This run uses the ASAP7 PDK with modified .lib files. The gates' delay, capacitance and power values were changed, so the results differ from those of the original ASAP7. The other PDK files (.lef, .gds, wire RC) are unchanged.

==> src/rtl/lc3b_types.sv <==
// Shared LC-3b types: instruction opcodes and ALU operations.
package lc3b_types;

    typedef enum logic [3:0] {
        op_br   = 4'b0000,
        op_add  = 4'b0001,
        op_ldb  = 4'b0010,
        op_stb  = 4'b0011,
        op_jsr  = 4'b0100,
        op_and  = 4'b0101,
        op_ldr  = 4'b0110,
        op_str  = 4'b0111,
        op_rti  = 4'b1000,
        op_not  = 4'b1001,
        op_ldi  = 4'b1010,
        op_sti  = 4'b1011,
        op_jmp  = 4'b1100,
        op_shf  = 4'b1101,
        op_lea  = 4'b1110,
        op_trap = 4'b1111
    } lc3b_opcode;

    typedef enum logic [2:0] {
        alu_add  = 3'd0,
        alu_and  = 3'd1,
        alu_not  = 3'd2,
        alu_pass = 3'd3,
        alu_sll  = 3'd4,
        alu_srl  = 3'd5,
        alu_sra  = 3'd6
    } lc3b_aluop;

endpackage

==> src/rtl/control.sv <==
// LC-3b multicycle control unit: Moore FSM sequencing fetch, decode,
// ALU ops, branches and LDR/STR against a handshaking memory.
module control
    import lc3b_types::*;
(
    input  logic       clk,
    input  logic       rst_n,
    input  lc3b_opcode opcode,
    input  logic       instruction5,
    input  logic       instruction11,
    input  logic       branch_enable,
    input  logic       mem_resp,
    output logic       load_pc,
    output logic       load_cc,
    output logic       load_ir,
    output logic       load_mar,
    output logic       load_mdr,
    output logic       load_regfile,
    output logic       pcmux_sel,
    output logic       storemux_sel,
    output logic [1:0] alumux_sel,
    output logic       marmux_sel,
    output logic       mdrmux_sel,
    output logic       regfilemux_sel,
    output lc3b_aluop  aluop,
    output logic       mem_read,
    output logic       mem_write
);

    typedef enum logic [3:0] {
        FETCH1, FETCH2, FETCH3, DECODE,
        S_ADD, S_AND, S_NOT, BR, BR_TAKEN,
        CALC_ADDR, LDR1, LDR2, STR1, STR2
    } state_t;

    state_t state_q, state_d;

    // Bit 11 selects JSR/JSRR; kept on the port for the datapath contract.
    logic unused;
    assign unused = instruction11;

    always_ff @(posedge clk) begin
        if (!rst_n) state_q <= FETCH1;
        else        state_q <= state_d;
    end

    always_comb begin
        state_d = state_q;
        case (state_q)
            FETCH1: state_d = FETCH2;
            FETCH2: if (mem_resp) state_d = FETCH3;
            FETCH3: state_d = DECODE;
            DECODE: begin
                case (opcode)
                    op_add:         state_d = S_ADD;
                    op_and:         state_d = S_AND;
                    op_not:         state_d = S_NOT;
                    op_br:          state_d = BR;
                    op_ldr, op_str: state_d = CALC_ADDR;
                    default:        state_d = FETCH1;
                endcase
            end
            S_ADD, S_AND, S_NOT: state_d = FETCH1;
            BR:        state_d = branch_enable ? BR_TAKEN : FETCH1;
            BR_TAKEN:  state_d = FETCH1;
            CALC_ADDR: state_d = (opcode == op_ldr) ? LDR1 : STR1;
            LDR1:      if (mem_resp) state_d = LDR2;
            LDR2:      state_d = FETCH1;
            STR1:      state_d = STR2;
            STR2:      if (mem_resp) state_d = FETCH1;
            default:   state_d = FETCH1;
        endcase
    end

    always_comb begin
        load_pc        = 1'b0;
        load_cc        = 1'b0;
        load_ir        = 1'b0;
        load_mar       = 1'b0;
        load_mdr       = 1'b0;
        load_regfile   = 1'b0;
        pcmux_sel      = 1'b0;
        storemux_sel   = 1'b0;
        alumux_sel     = 2'd0;
        marmux_sel     = 1'b0;
        mdrmux_sel     = 1'b0;
        regfilemux_sel = 1'b0;
        aluop          = alu_add;
        mem_read       = 1'b0;
        mem_write      = 1'b0;
        // Reset masks the state decode so fetch1 loads never fire in reset.
        if (rst_n) begin
            case (state_q)
                FETCH1: begin
                    marmux_sel = 1'b1;
                    load_mar   = 1'b1;
                    load_pc    = 1'b1;
                end
                FETCH2, LDR1: begin
                    mem_read   = 1'b1;
                    mdrmux_sel = 1'b1;
                    load_mdr   = 1'b1;
                end
                FETCH3: load_ir = 1'b1;
                S_ADD, S_AND: begin
                    aluop        = (state_q == S_AND) ? alu_and : alu_add;
                    alumux_sel   = instruction5 ? 2'd1 : 2'd0;
                    load_regfile = 1'b1;
                    load_cc      = 1'b1;
                end
                S_NOT: begin
                    aluop        = alu_not;
                    load_regfile = 1'b1;
                    load_cc      = 1'b1;
                end
                BR_TAKEN: begin
                    pcmux_sel = 1'b1;
                    load_pc   = 1'b1;
                end
                CALC_ADDR: begin
                    alumux_sel = 2'd2;
                    load_mar   = 1'b1;
                end
                LDR2: begin
                    regfilemux_sel = 1'b1;
                    load_regfile   = 1'b1;
                    load_cc        = 1'b1;
                end
                STR1: begin
                    storemux_sel = 1'b1;
                    aluop        = alu_pass;
                    load_mdr     = 1'b1;
                end
                STR2: mem_write = 1'b1;
                default: ;
            endcase
        end
    end

endmodule
==> config.mk <==
export PLATFORM = asap7
export DESIGN_NAME = control
export DESIGN_NICKNAME = d
export VERILOG_FILES = /design/src/rtl/lc3b_types.sv /design/src/rtl/control.sv
export SDC_FILE = /design/constraint.sdc
export NUM_CORES = 1
export LEC_CHECK = 0
export ABC_AREA = 1
export BUFFER_PORTS_ARGS = -buffer_cell BUFx4_ASAP7_75t_R
export CAP_MARGIN = 5
export CORE_MARGIN = 1
export CORE_UTILIZATION = 35
export CORNER = TC
export CTS_CLUSTER_DIAMETER = 25
export DETAILED_ROUTE_END_ITERATION = 6
export PLACE_DENSITY = 0.7
export SLEW_MARGIN = 30
export SYNTH_ARGS = -nofsm -noshare
export SYNTH_HDL_FRONTEND = slang
export SYNTH_SLANG_ARGS = --single-unit
export TC_NLDM_LIB_FILES = /design/modified/asap7sc7p5t_AO_RVT_TT_nldm_211120.lib /design/modified/asap7sc7p5t_INVBUF_RVT_TT_nldm_220122.lib /design/modified/asap7sc7p5t_OA_RVT_TT_nldm_211120.lib /design/modified/asap7sc7p5t_SIMPLE_RVT_TT_nldm_211120.lib /design/modified/asap7sc7p5t_SEQ_RVT_TT_nldm_220123.lib
==> constraint.sdc <==
# times in ps, capacitances in fF
create_clock -name clk -period 140 [get_ports clk]
set_input_delay 7 -clock clk [delete_from_list [all_inputs] [get_ports clk]]
set_output_delay 7 -clock clk [all_outputs]
set_load 2 [all_outputs]
==> asap7_excerpts/config.mk <==
# Some lines of asap7/config.mk
# A value set with ?= is a default, which the design's own settings replace.
export DONT_USE_CELLS          = *x1p*_ASAP7* *xp*_ASAP7*
export DONT_USE_CELLS          += SDF* ICG*
export PLACE_DENSITY ?= 0.60
export MIN_ROUTING_LAYER       ?= M2
export MIN_CLK_ROUTING_LAYER   ?= M4
export MAX_ROUTING_LAYER       ?= M7
==> asap7_excerpts/tech.lef <==
# Some lines of asap7/lef/asap7_tech_1x_201209.lef
LAYER M2
  TYPE ROUTING ;
  DIRECTION HORIZONTAL ;
  WIDTH 0.018 ;
  PITCH 0.045 0.036 ;
END M2
LAYER M3
  TYPE ROUTING ;
  DIRECTION VERTICAL ;
  PITCH 0.036 ;
  WIDTH 0.018 ;
END M3
LAYER M4
  TYPE ROUTING ;
  DIRECTION HORIZONTAL ;
  PITCH 0.048 ;
  WIDTH 0.024 ;
END M4
LAYER M5
  TYPE ROUTING ;
  DIRECTION VERTICAL ;
  PITCH 0.048 ;
  WIDTH 0.024 ;
END M5
LAYER M6
  TYPE ROUTING ;
  DIRECTION HORIZONTAL ;
  PITCH 0.064 ;
  WIDTH 0.032 ;
END M6
LAYER M7
  TYPE ROUTING ;
  DIRECTION VERTICAL ;
  PITCH 0.064 ;
  WIDTH 0.032 ;
  TYPE ROUTING ;
  DIRECTION VERTICAL ;
END M7
# Some lines of asap7/lef/asap7sc7p5t_28_R_1x_220121a.lef
SITE asap7sc7p5t
  CLASS CORE ;
  SIZE 0.054 BY 0.270 ;
END asap7sc7p5t
==> asap7_excerpts/setRC.tcl <==
# Some lines of asap7/setRC.tcl
# Resistance in kohm and capacitance in fF, per um of wire. Final timing uses extracted values instead.
set_layer_rc -layer M2 -resistance 4.62311E-02 -capacitance 1.84542E-01
set_layer_rc -layer M3 -resistance 3.63251E-02 -capacitance 1.53955E-01
set_layer_rc -layer M4 -resistance 2.03083E-02 -capacitance 1.89434E-01
set_layer_rc -layer M5 -resistance 1.93005E-02 -capacitance 1.71593E-01
set_layer_rc -layer M6 -resistance 1.18619E-02 -capacitance 1.76146E-01
set_layer_rc -layer M7 -resistance 1.25311E-02 -capacitance 1.47030E-01
set_wire_rc -signal -resistance 3.23151E-02 -capacitance 1.73323E-01
set_wire_rc -clock -resistance 5.13971E-02 -capacitance 1.44549E-01
==> asap7_excerpts/modified/cells.lib <==
/* modified .lib (not the original values) */
/* An excerpt, not the whole library; the values are the modified ones that the flow read. Cells:
   for some kinds of gate, the type with the most instances after synthesis of run 1. Some cells of
   the worst setup path after layout of run 1 are included. Delay tables are given for some arcs of
   that path, cut to the rows and columns near its slews and loads. The other tables are samples,
   cut to their first index points. All files have the units and conditions of the first. Everything
   else is left out. */
/* /design/modified/asap7sc7p5t_AO_RVT_TT_nldm_211120.lib (modified) */
library (asap7sc7p5t_AO_RVT_TT_nldm_211120) {
  delay_model : table_lookup;
  capacitive_load_unit (1,ff);
  leakage_power_unit : "1pW";
  time_unit : "1ps";
  voltage_unit : "1V";
  input_threshold_pct_fall : 50;
  input_threshold_pct_rise : 50;
  nom_voltage : 0.7;
  output_threshold_pct_fall : 50;
  output_threshold_pct_rise : 50;
  slew_lower_threshold_pct_fall : 10;
  slew_lower_threshold_pct_rise : 10;
  slew_upper_threshold_pct_fall : 90;
  slew_upper_threshold_pct_rise : 90;
  lu_table_template (delay_template_7x7_x1) {
    variable_1 : input_net_transition;
    variable_2 : total_output_net_capacitance;
  }
  cell (AO21x2_ASAP7_75t_R) {
    area : 0.10206;
    leakage_power () {
      value : 117.663;
    }
    pin (Y) {
      direction : output;
      function : "(A1 * A2) + (B)";
      timing () {
        related_pin : "A2";
        timing_sense : positive_unate;
        timing_type : combinational;
        cell_rise (delay_template_7x7_x1) {
          index_1 ("5, 10");
          index_2 ("1.44, 2.88, 5.76");
          values ( \
            "17.8387, 21.0661, 26.6528", \
            "19.2306, 22.451, 28.0446" \
          );
        }
      }
    }
    pin (A1) {
      direction : input;
      capacitance : 0.522959;
    }
    pin (A2) {
      direction : input;
      capacitance : 0.537492;
    }
    pin (B) {
      direction : input;
      capacitance : 0.538099;
    }
  }
}
/* /design/modified/asap7sc7p5t_INVBUF_RVT_TT_nldm_220122.lib (modified) */
library (asap7sc7p5t_INVBUF_RVT_TT_nldm_211120) {
  lu_table_template (delay_template_7x7_x1) {
    variable_1 : input_net_transition;
    variable_2 : total_output_net_capacitance;
  }
  cell (BUFx3_ASAP7_75t_R) {
    area : 0.08748;
    pin (Y) {
      direction : output;
      function : "A";
      timing () {
        related_pin : "A";
        timing_sense : positive_unate;
        timing_type : combinational;
        cell_fall (delay_template_7x7_x1) {
          index_1 ("10, 20");
          index_2 ("2.88, 5.76");
          values ( \
            "12.3398, 14.5942", \
            "14.5418, 16.7837" \
          );
        }
      }
    }
    pin (A) {
      direction : input;
      capacitance : 0.478488;
    }
  }
  cell (BUFx6f_ASAP7_75t_R) {
    area : 0.1458;
    leakage_power () {
      value : 245.563;
    }
    pin (Y) {
      direction : output;
      function : "A";
      timing () {
        related_pin : "A";
        timing_sense : positive_unate;
        timing_type : combinational;
        cell_rise (delay_template_7x7_x1) {
          index_1 ("5, 10, 20, 40");
          index_2 ("2.88, 5.76");
          values ( \
            "8.81334, 10.2662", \
            "9.85194, 11.3018", \
            "11.8353, 13.2793", \
            "14.8262, 16.3144" \
          );
        }
      }
    }
    pin (A) {
      direction : input;
      capacitance : 0.914181;
    }
  }
  cell (INVx1_ASAP7_75t_R) {
    area : 0.04374;
    leakage_power () {
      value : 39.9039;
    }
    pin (Y) {
      direction : output;
      function : "!A";
    }
    pin (A) {
      direction : input;
      capacitance : 0.51454;
    }
  }
  cell (INVx2_ASAP7_75t_R) {
    area : 0.05832;
    pin (Y) {
      direction : output;
      function : "!A";
      timing () {
        related_pin : "A";
        timing_sense : negative_unate;
        timing_type : combinational;
        cell_rise (delay_template_7x7_x1) {
          index_1 ("5, 10");
          index_2 ("1.44, 2.88");
          values ( \
            "4.54543, 6.59032", \
            "5.79555, 7.83118" \
          );
        }
      }
    }
    pin (A) {
      direction : input;
      capacitance : 0.990032;
    }
  }
}
/* /design/modified/asap7sc7p5t_OA_RVT_TT_nldm_211120.lib (modified) */
library (asap7sc7p5t_OA_RVT_TT_nldm_211120) {
  lu_table_template (delay_template_7x7_x1) {
    variable_1 : input_net_transition;
    variable_2 : total_output_net_capacitance;
  }
  power_lut_template (power_template_7x7_x1) {
    variable_1 : input_transition_time;
    variable_2 : total_output_net_capacitance;
  }
  cell (OAI21x1_ASAP7_75t_R) {
    area : 0.11664;
    leakage_power () {
      value : 103.663;
    }
    pin (Y) {
      direction : output;
      function : "(!A1 * !A2) + (!B)";
      timing () {
        related_pin : "A1";
        timing_sense : negative_unate;
        timing_type : combinational;
        cell_rise (delay_template_7x7_x1) {
          index_1 ("5, 10");
          index_2 ("0.72, 1.44, 2.88");
          values ( \
            "5.26912, 6.72251, 9.60697", \
            "6.04279, 7.51077, 10.4134" \
          );
        }
      }
      internal_power () {
        related_pin : "B";
        when : "(!A1 * A2)";
        rise_power (power_template_7x7_x1) {
          index_1 ("5, 10, 20");
          index_2 ("0.72, 1.44, 2.88");
          values ( \
            "0.265212, 0.268061, 0.272638", \
            "0.257487, 0.262646, 0.264521", \
            "0.25413, 0.255638, 0.261585" \
          );
        }
      }
    }
    pin (A1) {
      direction : input;
      capacitance : 1.09015;
    }
    pin (A2) {
      direction : input;
      capacitance : 0.933447;
    }
    pin (B) {
      direction : input;
      capacitance : 1.22568;
    }
  }
}
/* /design/modified/asap7sc7p5t_SIMPLE_RVT_TT_nldm_211120.lib (modified) */
library (asap7sc7p5t_SIMPLE_RVT_TT_nldm_211120) {
  lu_table_template (delay_template_7x7_x1) {
    variable_1 : input_net_transition;
    variable_2 : total_output_net_capacitance;
  }
  power_lut_template (power_template_7x7_x1) {
    variable_1 : input_transition_time;
    variable_2 : total_output_net_capacitance;
  }
  cell (AND3x1_ASAP7_75t_R) {
    area : 0.08748;
    leakage_power () {
      value : 81.6156;
    }
    pin (Y) {
      direction : output;
      function : "(A * B * C)";
      timing () {
        related_pin : "A";
        timing_sense : positive_unate;
        timing_type : combinational;
        cell_rise (delay_template_7x7_x1) {
          index_1 ("5, 10");
          index_2 ("0.72, 1.44");
          values ( \
            "16.4274, 19.2642", \
            "17.3993, 20.2715" \
          );
        }
      }
    }
    pin (A) {
      direction : input;
      capacitance : 0.560267;
    }
    pin (B) {
      direction : input;
      capacitance : 0.525364;
    }
    pin (C) {
      direction : input;
      capacitance : 0.524675;
    }
  }
  cell (NAND2x1_ASAP7_75t_R) {
    area : 0.08748;
    leakage_power () {
      value : 62.9525;
    }
    pin (Y) {
      direction : output;
      function : "(!A) + (!B)";
      timing () {
        related_pin : "A";
        timing_sense : negative_unate;
        timing_type : combinational;
        cell_rise (delay_template_7x7_x1) {
          index_1 ("5, 10, 20");
          index_2 ("0.72, 1.44, 2.88");
          values ( \
            "5.70741, 7.33772, 10.5175", \
            "6.65088, 8.3347, 11.5039", \
            "8.66289, 10.315, 13.5235" \
          );
        }
      }
      internal_power () {
        related_pin : "B";
        rise_power (power_template_7x7_x1) {
          index_1 ("5, 10, 20");
          index_2 ("0.72, 1.44");
          values ( \
            "0.193895, 0.201608", \
            "0.186267, 0.19231", \
            "0.178721, 0.183319" \
          );
        }
      }
    }
    pin (A) {
      direction : input;
      capacitance : 1.11891;
    }
    pin (B) {
      direction : input;
      capacitance : 1.11907;
    }
  }
  cell (NOR2x1_ASAP7_75t_R) {
    area : 0.08748;
    leakage_power () {
      value : 54.9821;
    }
    pin (Y) {
      direction : output;
      function : "(!A * !B)";
      timing () {
        related_pin : "A";
        timing_sense : negative_unate;
        timing_type : combinational;
        cell_rise (delay_template_7x7_x1) {
          index_1 ("5, 10, 20");
          index_2 ("0.72, 1.44, 2.88");
          values ( \
            "8.9263, 11.6247, 16.9406", \
            "10.3724, 13.0921, 18.4357", \
            "12.6685, 15.6948, 21.067" \
          );
        }
      }
    }
    pin (A) {
      direction : input;
      capacitance : 1.00136;
    }
    pin (B) {
      direction : input;
      capacitance : 1.01718;
    }
  }
  cell (OR3x1_ASAP7_75t_R) {
    area : 0.08748;
    leakage_power () {
      value : 65.1991;
    }
    pin (Y) {
      direction : output;
      function : "(A) + (B) + (C)";
      timing () {
        related_pin : "B";
        timing_sense : positive_unate;
        timing_type : combinational;
        cell_fall (delay_template_7x7_x1) {
          index_1 ("5, 10");
          index_2 ("0.72, 1.44");
          values ( \
            "14.538, 16.4455", \
            "15.1424, 17.0428" \
          );
        }
      }
    }
    pin (A) {
      direction : input;
      capacitance : 0.65066;
    }
    pin (B) {
      direction : input;
      capacitance : 0.608368;
    }
    pin (C) {
      direction : input;
      capacitance : 0.608683;
    }
  }
  cell (TIELOx1_ASAP7_75t_R) {
    area : 0.04374;
    leakage_power () {
      value : 1.32447;
    }
    pin (L) {
      direction : output;
      function : "0";
    }
  }
}
/* /design/modified/asap7sc7p5t_SEQ_RVT_TT_nldm_220123.lib (modified) */
library (asap7sc7p5t_SEQ_RVT_TT_nldm_220123) {
  lu_table_template (delay_template_7x7) {
    variable_1 : input_net_transition;
    variable_2 : total_output_net_capacitance;
  }
  power_lut_template (passive_power_template_7x1) {
    variable_1 : input_transition_time;
  }
  cell (DFFHQNx1_ASAP7_75t_R) {
    area : 0.2916;
    leakage_power () {
      value : 241.224;
    }
    pin (QN) {
      direction : output;
      function : "IQN";
      timing () {
        related_pin : "CLK";
        timing_sense : non_unate;
        timing_type : rising_edge;
        cell_fall (delay_template_7x7) {
          index_1 ("5, 10, 20");
          index_2 ("0.72, 1.44, 2.88");
          values ( \
            "30.4157, 33.9215, 39.4931", \
            "31.5807, 35.0856, 40.6577", \
            "33.7725, 37.2784, 42.8494" \
          );
        }
      }
    }
    pin (CLK) {
      direction : input;
      capacitance : 0.50322;
      internal_power () {
        when : "(!D * !QN)";
        fall_power (passive_power_template_7x1) {
          index_1 ("5, 10, 20");
          values ( \
            "0.453331, 0.45062, 0.44596" \
          );
        }
      }
    }
    pin (D) {
      direction : input;
      capacitance : 0.592351;
    }
    ff (IQN,IQNN) {
      clocked_on : "CLK";
      next_state : "!D";
    }
  }
}
The following results are with the modified .lib, not the original.
# --- Yosys cells after proc, flatten, opt, wreduce, memory -nomap -nowiden ---
# Index checks and enable logic that the tools add are counted.
totals:
  register_bits: 4
  inputBits: 10
  out_inout_bits: 18
classes:
  n_eq_ne: 21
  n_mux: 35
  reduce_logical: 10
op_table:
  columns: ["operator", "n"]
  rows:
  - ["4-bit case mux with 9 select lines", 1]
  - ["4-bit by 3-bit == test with 1-bit output (second input constant)", 7]
  - ["4-bit == test (second input constant)", 7]
  - ["1-bit two-way mux", 24]
  - ["4-bit case mux with 5 select lines", 1]
  - ["4-bit two-way mux", 4]
  - ["2-bit OR reduction", 5]
  - ["4-bit by 1-bit == test with 1-bit output (second input constant)", 2]
  - ["4-bit by 2-bit == test with 1-bit output (second input constant)", 2]
  - ["4-bit logical NOT", 2]
  - ["2-bit inequality test (second input constant)", 3]
  - ["2-bit case mux with 3 select lines", 1]
  - ["2-bit two-way mux", 2]
  - ["2-bit case mux with 2 select lines", 1]
  - ["4-bit OR reduction", 1]
  - ["3-bit two-way mux", 1]
  - ["3-bit AND reduction", 1]
  - ["3-bit OR reduction", 1]

# --- Longest topological paths before layout ---
# Gate-level depths: netlist of run 1.
depth:
  depth_word: 4
  mapped_depth: 9
  mapped_depth_nobuf: 8

# --- Worst setup path after synthesis of run 1 ---
# Ideal clock, no wire load.
synth_path:
  path_type: "register to output"
  from: "register state_q[3]"
  to: "output load_regfile"
  arrival_time_ps: 130.8
  t_required_ps: 133.0
  path_slack_ps: 2.2
  stages_incl_launch_ff: 6
  cell_sequence: "DFFHQNx1 INVx3 NAND2x1 NOR3x2 AO21x2 BUFx2"
synth_via:
  elab_chain_len: 4
synth_rtl:
  columns: ["element", "line_no", "rtl"]
  rows:
  - ["from (decl)", "control.sv:36", "state_t state_q, state_d;"]
  - ["from (signal assigned)", "control.sv:44", "else state_q <= state_d;"]
  - ["4-bit by 3-bit == test with 1-bit output or 4-bit == test (tied branches)", null, null]
  - ["4-bit OR reduction (no source line) *", null, null]
  - ["1-bit two-way mux * (2 in a row)", null, null]
  - ["to (decl)", "control.sv:18", "output logic load_regfile,"]
# Mark *: on every way between the ends. The rest lies on a longest branch, timed or not.

# --- Final worst setup path of run 1 ---
layout_path:
  from: "register state_q[2]"
  to: "output load_cc"
layout_via:
  elab_chain_len: 4
layout_rtl:
  columns: ["element", "line_no", "rtl"]
  rows:
  - ["4-bit by 3-bit == test with 1-bit output or 4-bit == test (tied branches)", "control.sv:93", "case (state_q)"]
  - ["4-bit OR reduction (no source line) *", null, null]
  - ["1-bit two-way mux *", "control.sv:93", null]
  - ["1-bit two-way mux *", "control.sv:92", "if (rst_n) begin"]
  - ["to (decl)", "control.sv:14", "output logic load_cc,"]
# Marks and branches as above.

# --- Use of the excerpt's cells after synthesis of run 1 ---
synth_cells_by_type:
  columns: ["cell_type", "n", "area_um2"]
  rows:
  - ["INVx1", 20, 0.875]
  - ["NAND2x1", 13, 1.137]
  - ["OAI21x1", 11, 1.283]
  - ["NOR2x1", 9, 0.787]
  - ["OR3x1", 7, 0.612]
  - ["AO21x2", 5, 0.510]
  - ["INVx2", 5, 0.292]
  - ["DFFHQNx1", 4, 1.166]
  - ["BUFx6f", 3, 0.437]
  - ["AND3x1", 1, 0.087]
  - ["TIELOx1", 1, 0.044]
  - ["types not in the excerpt (14)", 23, 3.178]
  - ["total", 102, 10.410]

# --- Slew, load and delay along the final worst setup path of run 1 ---
# Extracted parasitics: loads include the wires, and delays are computed at the effective capacitance, not at the whole load.
layout_path_start:
  path_type: "register to output"
  launch_clk_at_ps: 19.4
layout_arcs:
  columns: ["cell_type", "arc", "edges", "input_wire_delay_ps", "input_transition_ps", "fanout", "output_load_fF", "arc_delay_ps", "t_out_ps"]
  rows:
  - ["DFFHQNx1", "CLK to QN", "rise to fall", 0.0, 5.7, 3, 1.77, 35.3, 54.7]
  - ["BUFx3", "A to Y", "fall to fall", 0.1, 18.6, 2, 3.51, 14.5, 69.3]
  - ["BUFx6f", "A to Y", "fall to fall", 0.4, 8.1, 2, 1.46, 9.5, 79.3]
  - ["OR3x1", "B to Y", "fall to fall", 0.1, 3.7, 1, 1.13, 15.4, 94.8]
  - ["INVx2", "A to Y", "fall to rise", 0.1, 7.9, 4, 2.44, 6.6, 101.5]
  - ["AO21x2", "A2 to Y", "rise to rise", 0.2, 9.3, 2, 2.11, 20.5, 122.2]
  - ["BUFx6f", "A to Y", "rise to rise", 0.2, 13.1, 1, 2.25, 10.1, 132.4]
layout_capture:
  arrival_time_ps: 132.7
  t_required_ps: 133.0
  path_slack_ps: 0.3

The following results are with the modified .lib, not the original.
==> results_dict.tcl, run 1 <==
set metrics [dict create \
    status "complete, no violations" \
    synthesis.nets 112 \
    clock_latency_ps 20 \
    maxSlewViolCount 0 \
    period_needed_ps 140 \
    hold_buffers 0 \
    synth_seq_cells 4 \
    cts_num_sinks 4 \
    m4_length_um 17 \
    die_x_um 7.45 \
    cts_tree "done" \
    drc_errors 0 \
    endpoint_kind "primary output" \
    yosys_warnings 1 \
    postPlaceCellArea_um2 13.7 \
    dr_total_vias 897 \
    die_h_um 7.45 \
    finalInstanceArea_um2 16.3 \
    cp_max_fo 4 \
    drive_gt1_share_pct 54.4 \
    reg2reg_depth 10 \
    clk_pin_slew_ps 6 \
    max_freq_ghz 7.16 \
    utilization_pct 58.7 \
    critPathRequiredTime_ps 133 \
    grt_pass1_vias 895 \
    period_share_pct 99.8 \
    finalSetupViolations 0 \
    rows 19 \
    drt-total-wl_um 232 \
    design.core.area_um2 27.7 \
    wl_m3_um 123 \
    dpl.hpwl_um 185 \
    holdPathStages 2 \
    synth_area_per_cell_um2 0.102 \
    r2r-start "state_q[3]" \
    dr.first_iter.drc_count 2 \
    syn_inst 102 \
    ant_nets 0 \
    drt-wirelength-per-cell_um 1.25 \
    numCtsBuffers 3 \
    finalSetupTns_ps 0 \
    rsz0062_at_grt "yes" \
    worst_pin_slew_ps 28.6 \
    wl_m2_um 82 \
    grt_max_degree 9 \
    critical_path_class "reg2out" \
    n_antenna_cell 0 \
    slew_headroom_pct 91.1 \
    io_pins 28 \
    arrival_ps 133 \
    dieArea_um2 55.5 \
    cts_max_level 1 \
    area_growth_pct 56.3 \
    synthesis.area_um2 10.4 \
    portBuffers 25 \
    r2r_slack_ps 10 \
    final_cell_mix "BUFx3, INVx1, BUFx4, OAI21x1" \
    worstHoldStart "rst_n" \
    cts-root-buf "BUFx2" \
    nNetsFinal 159 \
    critPathLaunchType "flop" \
    grt_pass1_wl_um 397 \
    largest_reg_flops 4 \
    final_common_cell "BUFx3" \
    grt_overflow 0 \
    hold_viol 0 \
    cts.path.max_buffers 2 \
    gp_congestion 0.457 \
    first_pass_iters 2 \
    synth_cell_types 25 \
    gr-usage-all-layers_pct 5.50 \
    cellPowerDensity_nw_per_um2 25900 \
    peakVddDrop_mv 9.95 \
    vias_per_cell 4.85 \
    initial_core_util_pct 37.6 \
    skew_ps 0.917 \
    largest-register "state_q" \
    power.leakage_nw 12.5 \
    r2r_end "state_q[0]" \
    reg_top3 "state_q (4)" \
    holdPathEnd "state_q[2]" \
    nFillCells 172 \
    cap_violations 0 \
    hold_class "in2reg" \
    ys_seq_area_share_pct 11.2 \
]
-- critical path, cell delays in order (launching register included) --
cell	delay [ps]
DFFHQNx1	35
BUFx3	15
BUFx6f	10
OR3x1	15
INVx2	7
AO21x2	20
BUFx6f	10
-- worst max-delay path by stage --
stage	from	to	slack, ps	depth (start not counted)
floorplan	state_q[3]	load_regfile	2	5
global placement	state_q[2]	aluop[0]	4	5
detailed placement	state_q[2]	aluop[0]	3	5
CTS	state_q[2]	load_cc	-2	6
global route	state_q[2]	load_cc	-6	6
finish	state_q[2]	load_cc	0.3	6
-- kinds of logic after synthesis --
| group | synth area share [%] |
|---|---|
| buffers and inverters | 22.8 |
| DFF | 11.2 |
| and+or+nand+nor | 39.6 |
| other | 0.420 |
| AOI/OAI and AO/OA | 25.9 |
-- metal layers --
metal / up-vias / share of wire (%) / global-route usage, %
M4: 13 / 7.3 / 1.74
M7: - / 0 / 0
M3: 43 / 53 / 11.8
M1: 400 / - / -
M6: 0 / 0 / 0
M2: 441 / 35 / 10.8
M5: 0 / 3.4 / 2.29
-- stage by stage --
stage               hold WS (ps)  power [W]  setup slack (ps)  instances
floorplan                   20.5   0.000253              2.19        102
global placement            31.8   0.000303              3.87        164
detailed placement          32.0   0.000304              2.82        164
CTS                         11.2   0.000399             -1.92        181
global route                11.4   0.000438             -5.79        185
finish                      11.6   0.000421             0.305        185
-- where the power goes --
| part | leakage, nW | total [W] | internal, W | switching [W] |
|---|---|---|---|---|
| clock | 0.123 | 0.0000339 | 0.0000202 | 0.0000136 |
| combinational | 11.4 | 0.000338 | 0.000159 | 0.000179 |
| sequential | 0.941 | 0.0000491 | 0.0000418 | 0.00000730 |
-- layout make-up --
| class | instances | area (µm²) | share of cell area (%) |
|---|---|---|---|
| Sequential cell | 4 | 1.17 | 7.17 |
| Tap cell | 38 | 1.11 | 6.81 |
| Inverter | 28 | 1.49 | 9.14 |
| Clock buffer | 3 | 0.219 | 1.34 |
| Timing Repair Buffer | 49 | 5.13 | 31.5 |
| Multi-Input combinational cell | 62 | 7.12 | 43.7 |
| Tie cell | 1 | 0.0437 | 0.269 |
-- what timing repair did --
item                                    4_1_cts  5_1_grt
resized for setup                             8       16
setup buffers                                14        4
endpoints found under the setup margin       11        8
pin swaps                                     6        9
-- Yosys cell counts --
cell type	n	area [µm²]
DFFHQNx1	4	1.17
AO21x2	5	0.510
OR3x1	7	0.612
OR3x2	1	0.102
NAND2x2	1	0.146
NAND3x1	3	0.481
TIELOx1	1	0.0437
INVx3	2	0.146
BUFx2	3	0.219
INVx1	20	0.875
OAI21x1	11	1.28
NOR2x1	9	0.787
INVx2	5	0.292
OR4x1	1	0.102
OA31x2	1	0.219
BUFx12f	1	0.262
BUFx6f	3	0.437
AND3x1	1	0.0875
OA21x2	1	0.102
OAI22x1	4	0.583
INVx8	1	0.146
NAND2x1	13	1.14
NOR2x2	2	0.292
NOR3x2	1	0.292
OR2x2	1	0.0875
Note: power is estimated with default switching activity, not from simulation.
==> inputs of run 2 (changes only) <==
--- a/config.mk
+++ b/config.mk
@@ -5,7 +5,6 @@
 export SDC_FILE = /design/constraint.sdc
 export NUM_CORES = 1
 export LEC_CHECK = 0
-export ABC_AREA = 1
 export BUFFER_PORTS_ARGS = -buffer_cell BUFx4_ASAP7_75t_R
 export CAP_MARGIN = 5
 export CORE_MARGIN = 1
@@ -13,7 +12,7 @@
 export CORNER = TC
 export CTS_CLUSTER_DIAMETER = 25
 export DETAILED_ROUTE_END_ITERATION = 6
-export PLACE_DENSITY = 0.7
+export PLACE_DENSITY = 0.71
 export SLEW_MARGIN = 30
 export SYNTH_ARGS = -nofsm -noshare
 export SYNTH_HDL_FRONTEND = slang
The following results are with the modified .lib, not the original.
==> results_dict.tcl, run 2 <==
set metrics [dict create \
    cpPeakStageDelay_ps 42 \
    cap_violations 0 \
    drc_errors 0 \
    critical_path_buf_inv_count 4 \
    io_pins 28 \
    hold_class "in2reg" \
    cts.path.max_buffers 2 \
    largest-register "state_q" \
    stdcell_count 177 \
    yosysTopAreaCell "DFFHQNx1" \
    grt_overflow 0 \
    reg_top3 "state_q (4)" \
    dp.cells 150 \
    synth_common_cells "AND3x1, OA21x2, BUFx2" \
    critPathRequiredTime_ps 156 \
    power.leakage_nw 15.1 \
    n_antenna_cell 0 \
    period_share_pct 105 \
    clock_latency_ps 19 \
    final_cell_mix "BUFx3, BUFx4, BUFx6f, OA21x2, AND3x1" \
    synth_seq_cells 4 \
    synthesis.nets 100 \
    cts_max_level 1 \
    critPathLaunchType "flop" \
    grt_pass1_wl_um 385 \
    synth_ff_type "DFFHQNx1" \
    cp_max_fo 5 \
    p_total_w 0.000453 \
    maxSlewViolCount 0 \
    nNetsFinal 151 \
    ant_nets 0 \
    dieArea_um2 52.5 \
    drt-wirelength-per-cell_um 1.47 \
    dr.first_iter.drc_count 22 \
    synth_cell_types 33 \
    numCtsBuffers 3 \
    drt-total-wl_um 261 \
    ys_seq_area_share_pct 12.1 \
    cts_num_sinks 4 \
    synthesis.area_um2 9.64 \
    clk_pin_slew_ps 6 \
    dr_total_vias 1020 \
    grt_pass1_vias 892 \
    gp_congestion 0.470 \
    fin_ws_ps -6.96 \
    design.core.area_um2 26.6 \
    grt_max_degree 15 \
    skew_ps 0.600 \
    hold_buffers 0 \
    cellPowerDensity_nw_per_um2 26500 \
    portBuffers 25 \
    hold_viol 0 \
    crit_chain "INVx3 > BUFx3 > BUFx6f > OR4x1 > AO21x1 > BUFx3 > OAI21x1 > NOR2x1" \
    cts_tree "done" \
    die_h_um 7.25 \
    gr-usage-all-layers_pct 5.58 \
    nFillCells 138 \
    area_growth_pct 77.3 \
    yosysTopAreaCellShare_pct 12.1 \
    max_freq_ghz 6.80 \
    status "finished with violations" \
    worst_pin_slew_ps 29.8 \
    cpMaxStageDelayCell "DFFHQNx1" \
    vias_per_cell 5.76 \
    finalSetupViolations 9 \
    place_ws_ps 4.53 \
    cpMostUsedCell "BUFx3" \
    drive_gt1_share_pct 71.2 \
    largest_reg_flops 4 \
    arrival_ps 163 \
    critical_path_class "reg2reg" \
    die_x_um 7.25 \
    slew_headroom_pct 90.7 \
    path_delay_family "flip-flops" \
    synthArstFlopShare_pct 0 \
    rsz0062_at_grt "yes" \
    yosys_warnings 1 \
    dpl.hpwl_um 167 \
    synth_area_per_cell_um2 0.107 \
    period_needed_ps 147 \
    first_pass_iters 2 \
    peakVddDrop_mv 12.5 \
    rows 19 \
    initial_core_util_pct 36.2 \
    ys_top_cells_by_area "DFFHQNx1, OA21x2, AND3x1" \
    syn_inst 90 \
    cts-root-buf "BUFx2" \
    final_common_cell "BUFx3" \
    failed_checks "negative setup slack" \
    endpoint_kind "flop" \
]
run 2: cell count changes after synthesis, moves of 8 or more:
cell / change
AND3x1: +8
INVx1: -13
NAND2x1: -12
NOR2x1: -8
OA21x2: +8
OAI21x1: -10
run 2: stage by stage:
step	setup TNS (ps)	utilization [%]	hold slack [ps]	instance area (µm²)
global route	-79.0	64.3	7.71	17.1
floorplan	0	-	19.9	9.64
CTS	-31.4	56.8	6.90	15.1
detailed placement	0	49.7	27.2	13.2
global placement	0	49.7	27.3	13.2
finish	-40.2	64.3	7.93	17.1
run 2: final timing paths:
kind / startpoint / end / depth (start not counted) / slack (ps)
worst max-delay path: state_q[0] / state_q[2] / 8 / -7
worst min-delay path: rst_n / state_q[1] / 2 / 8
worst max register to register: state_q[0] / state_q[2] / 8 / -7
worst min register to register: state_q[2] / state_q[2] / 4 / 58
run 2: where the power goes:
part / switching, W / total, W / leakage [nW] / internal (W)
clock network: 0.0000129 / 0.0000331 / 0.123 / 0.0000202
registers: 0.00000699 / 0.0000466 / 0.942 / 0.0000396
logic: 0.000146 / 0.000374 / 14.0 / 0.000227
run 2: area by class of cell:
| type | instances | area, µm² | share of cell area, % |
|---|---|---|---|
| clock buffers | 3 | 0.219 | 1.28 |
| inverters | 10 | 0.627 | 3.67 |
| multi-input cells | 63 | 7.19 | 42.1 |
| flip-flops and latches | 4 | 1.17 | 6.83 |
| well taps | 38 | 1.11 | 6.48 |
| tie cells | 1 | 0.0437 | 0.256 |
| repair buffers | 58 | 6.74 | 39.4 |
run 2: logic make-up (layout without fill, tap and decap cells):
group                      count (synthesis)  after routing  synth area share, %
other                                      1              1                0.454
and+or+nand+nor                           37             37                 37.2
DFF                                        4              4                 12.1
xor gates and xnor gates                   4              4                 6.66
AOI/OAI and AO/OA                         21             21                 24.7
adders and majority gates                  1              1                 1.36
buffers and inverters                     22             71                 17.5
run 2: metal layers:
metal / wire [µm] / global-route usage [%] / share of wire, %
M2: 92 / 12.5 / 35
M3: 131 / 11.0 / 50
M4: 29 / 1.87 / 11
M5: 8 / 1.74 / 3.1
M6: 0 / 0 / 0
M7: 0 / 0 / 0
run 2: repair_timing:
action | 4_1_cts | 5_1_grt
setup buffers | 10 | 14
hold endpoints to repair | 0 | 0
gates cloned | 0 | 0
endpoints found under the setup margin | 10 | 18
resized for setup | 15 | 16
pin swaps | 7 | 7
==> inputs of run 3 (changes only) <==
--- a/config.mk
+++ b/config.mk
@@ -12,7 +12,8 @@
 export CORNER = TC
 export CTS_CLUSTER_DIAMETER = 25
 export DETAILED_ROUTE_END_ITERATION = 6
-export PLACE_DENSITY = 0.71
+export PLACE_DENSITY = 0.73
+export SETUP_SLACK_MARGIN = 5.0
 export SLEW_MARGIN = 30
 export SYNTH_ARGS = -nofsm -noshare
 export SYNTH_HDL_FRONTEND = slang
==> constraint.sdc (replaced) <==
# times in ps, capacitances in fF
create_clock -name clk -period 130 [get_ports clk]
set_input_delay 6.5 -clock clk [delete_from_list [all_inputs] [get_ports clk]]
set_output_delay 6.5 -clock clk [all_outputs]
set_load 2 [all_outputs]
The following results are with the modified .lib, not the original.
==> results_dict.tcl, run 3 (synthesized netlist as in run 2, its figures left out) <==
set metrics [dict create \
    status "finished with violations" \
    failed_checks "negative setup slack" \
    cts_max_level 1 \
    drt-total-wl_um 304 \
    finalSetupViolations 19 \
    cap_violations 0 \
    drive_gt1_share_pct 73.7 \
    cts_tree "done" \
    peakVddDrop_mv 13.0 \
    grt_use_m3_pct 17.5 \
    rows 19 \
    arrival_ps 144 \
    dieArea_um2 52.5 \
    r2r-start "state_q[0]" \
    vias_per_cell 5.76 \
    cts_num_sinks 4 \
    period_needed_ps 151 \
    gr-max-usage-layer "M3" \
    cpMaxStageDelayCell "DFFHQNx1" \
    postPlaceCellArea_um2 15.0 \
    maxSlewViolCount 0 \
    io_pins 28 \
    portBuffers 25 \
    power.leakage_nw 17.5 \
    initial_core_util_pct 36.2 \
    p_total_w 0.000556 \
    cts.path.max_buffers 2 \
    hold-worst-slack_ps 7.69 \
    dr_total_vias 1094 \
    ant_nets 0 \
    r2r_end "state_q[3]" \
    critPathRequiredTime_ps 124 \
    first_pass_iters 2 \
    r2r_slack_ps -16 \
    cellPowerDensity_nw_per_um2 29100 \
    cpMostUsedCell "BUFx6f" \
    design.core.area_um2 26.6 \
    grtUsagem2_pct 15.0 \
    worst_pin_slew_ps 30.2 \
    grt_pass1_vias 1130 \
    gp_congestion 0.466 \
    gr-usage-all-layers_pct 7.55 \
    nNetsFinal 164 \
    largest_reg_flops 4 \
    grt_max_degree 14 \
    critPathLaunchType "flop" \
    period_share_pct 116 \
    cpPeakStageDelay_ps 43 \
    grt_overflow 0 \
    endpoint_kind "primary output" \
    final_cell_mix "BUFx6f, BUFx3, OA21x2, BUFx4" \
    grt_pass1_wl_um 506 \
    max_freq_ghz 6.64 \
    reg2reg_depth 7 \
    drc_errors 0 \
    finalInstanceArea_um2 19.1 \
    rsz0062_at_grt "yes" \
    hold_buffers 0 \
    critical_path_class "reg2out" \
    crit_chain "INVx3 > BUFx6f > AND2x4 > BUFx6f > AND3x4 > OR2x2 > BUFx6f" \
    path_delay_family "simple AND/OR/NAND/NOR gates" \
    n_antenna_cell 0 \
    cts-root-buf "BUFx2" \
    die_h_um 7.25 \
    holdPathStages 2 \
    largest-register "state_q" \
    area_growth_pct 98.3 \
    cp.depth 7 \
    final_common_cell "BUFx6f" \
    dpl.hpwl_um 196 \
    cp_max_fo 4 \
    numCtsBuffers 3 \
    die_x_um 7.25 \
    reg_top3 "state_q (4)" \
    critical_path_buf_inv_count 4 \
    fin_ws_ps -20.5 \
    drt-wirelength-per-cell_um 1.60 \
    hold_class "in2reg" \
    use_m4_pct 1.87 \
    clock_latency_ps 20 \
    dr.first_iter.drc_count 22 \
    worstSetupStartpoint "state_q[0]" \
    crit_end "load_mar" \
    clk_pin_slew_ps 6 \
    hold_viol 0 \
    slew_headroom_pct 90.6 \
    skew_ps 0.652 \
    worstHoldStart "rst_n" \
]
-- run 3: worst reg2reg max path: stages (launching register included) --
cell and delay, ps:
DFFHQNx1 43, INVx3 8, BUFx6f 11, BUFx6f 9, AND2x4 13, AND3x1 11, AO222x2 36, OA21x2 12
-- run 3: how the worst min path moves through the flow --
stage                  to  slack [ps]
5_1_grt        state_q[1]           8
3_3_place_gp   state_q[1]          27
3_5_place_dp   state_q[1]          27
2_1_floorplan  state_q[2]          19
4_1_cts        state_q[1]           7
6_report       state_q[1]           8
-- run 3: area by class of cell --
type                            instances  area (µm²)
Multi-Input combinational cell         63        7.42
Sequential cell                         4        1.17
Clock buffer                            3       0.219
Inverter                               10       0.583
Tap cell                               38        1.11
Timing Repair Buffer                   71        8.57
Tie cell                                1      0.0437
Fill cell                             125        7.48
-- run 3: per-stage QoR --
stage / util (%) / TNS (ps) / setup slack, ps / std cells
2_1_floorplan: - / -11.7 / -5.56 / 90
3_3_place_gp: 56.3 / -21.2 / -4.71 / 167
3_5_place_dp: 56.3 / -26.6 / -5.91 / 167
4_1_cts: 70.1 / -164 / -16.5 / 188
5_1_grt: 71.9 / -280 / -24.1 / 190
6_report: 71.9 / -209 / -20.5 / 190
-- run 3: routing by layer --
layer | routed length (µm) | part of all wire [%] | vias to the layer above
M1 | - | - | 445
M2 | 102 | 34 | 577
M3 | 163 | 54 | 60
M4 | 31 | 10 | 12
M5 | 6 | 2.0 | 0
M6 | 0 | 0 | 0
M7 | 0 | 0 | -
-- run 3: power breakdown --
part	total [W]	leakage (nW)	internal, W	switching (W)
sequential	0.0000513	0.942	0.0000426	0.00000868
clock	0.0000365	0.123	0.0000218	0.0000147
combinational	0.000468	16.4	0.000295	0.000173
total	0.000556	17.5	0.000360	0.000196
-- run 3: timing repair --
| item | in CTS | in global routing |
|---|---|---|
| pin swaps | 26 | 6 |
| setup buffers | 17 | 4 |
| setup endpoints to repair | 20 | 20 |
| gates resized for setup | 46 | 7 |
| cloned | 1 | 0 |
| hold endpoints to repair | 0 | 0 |
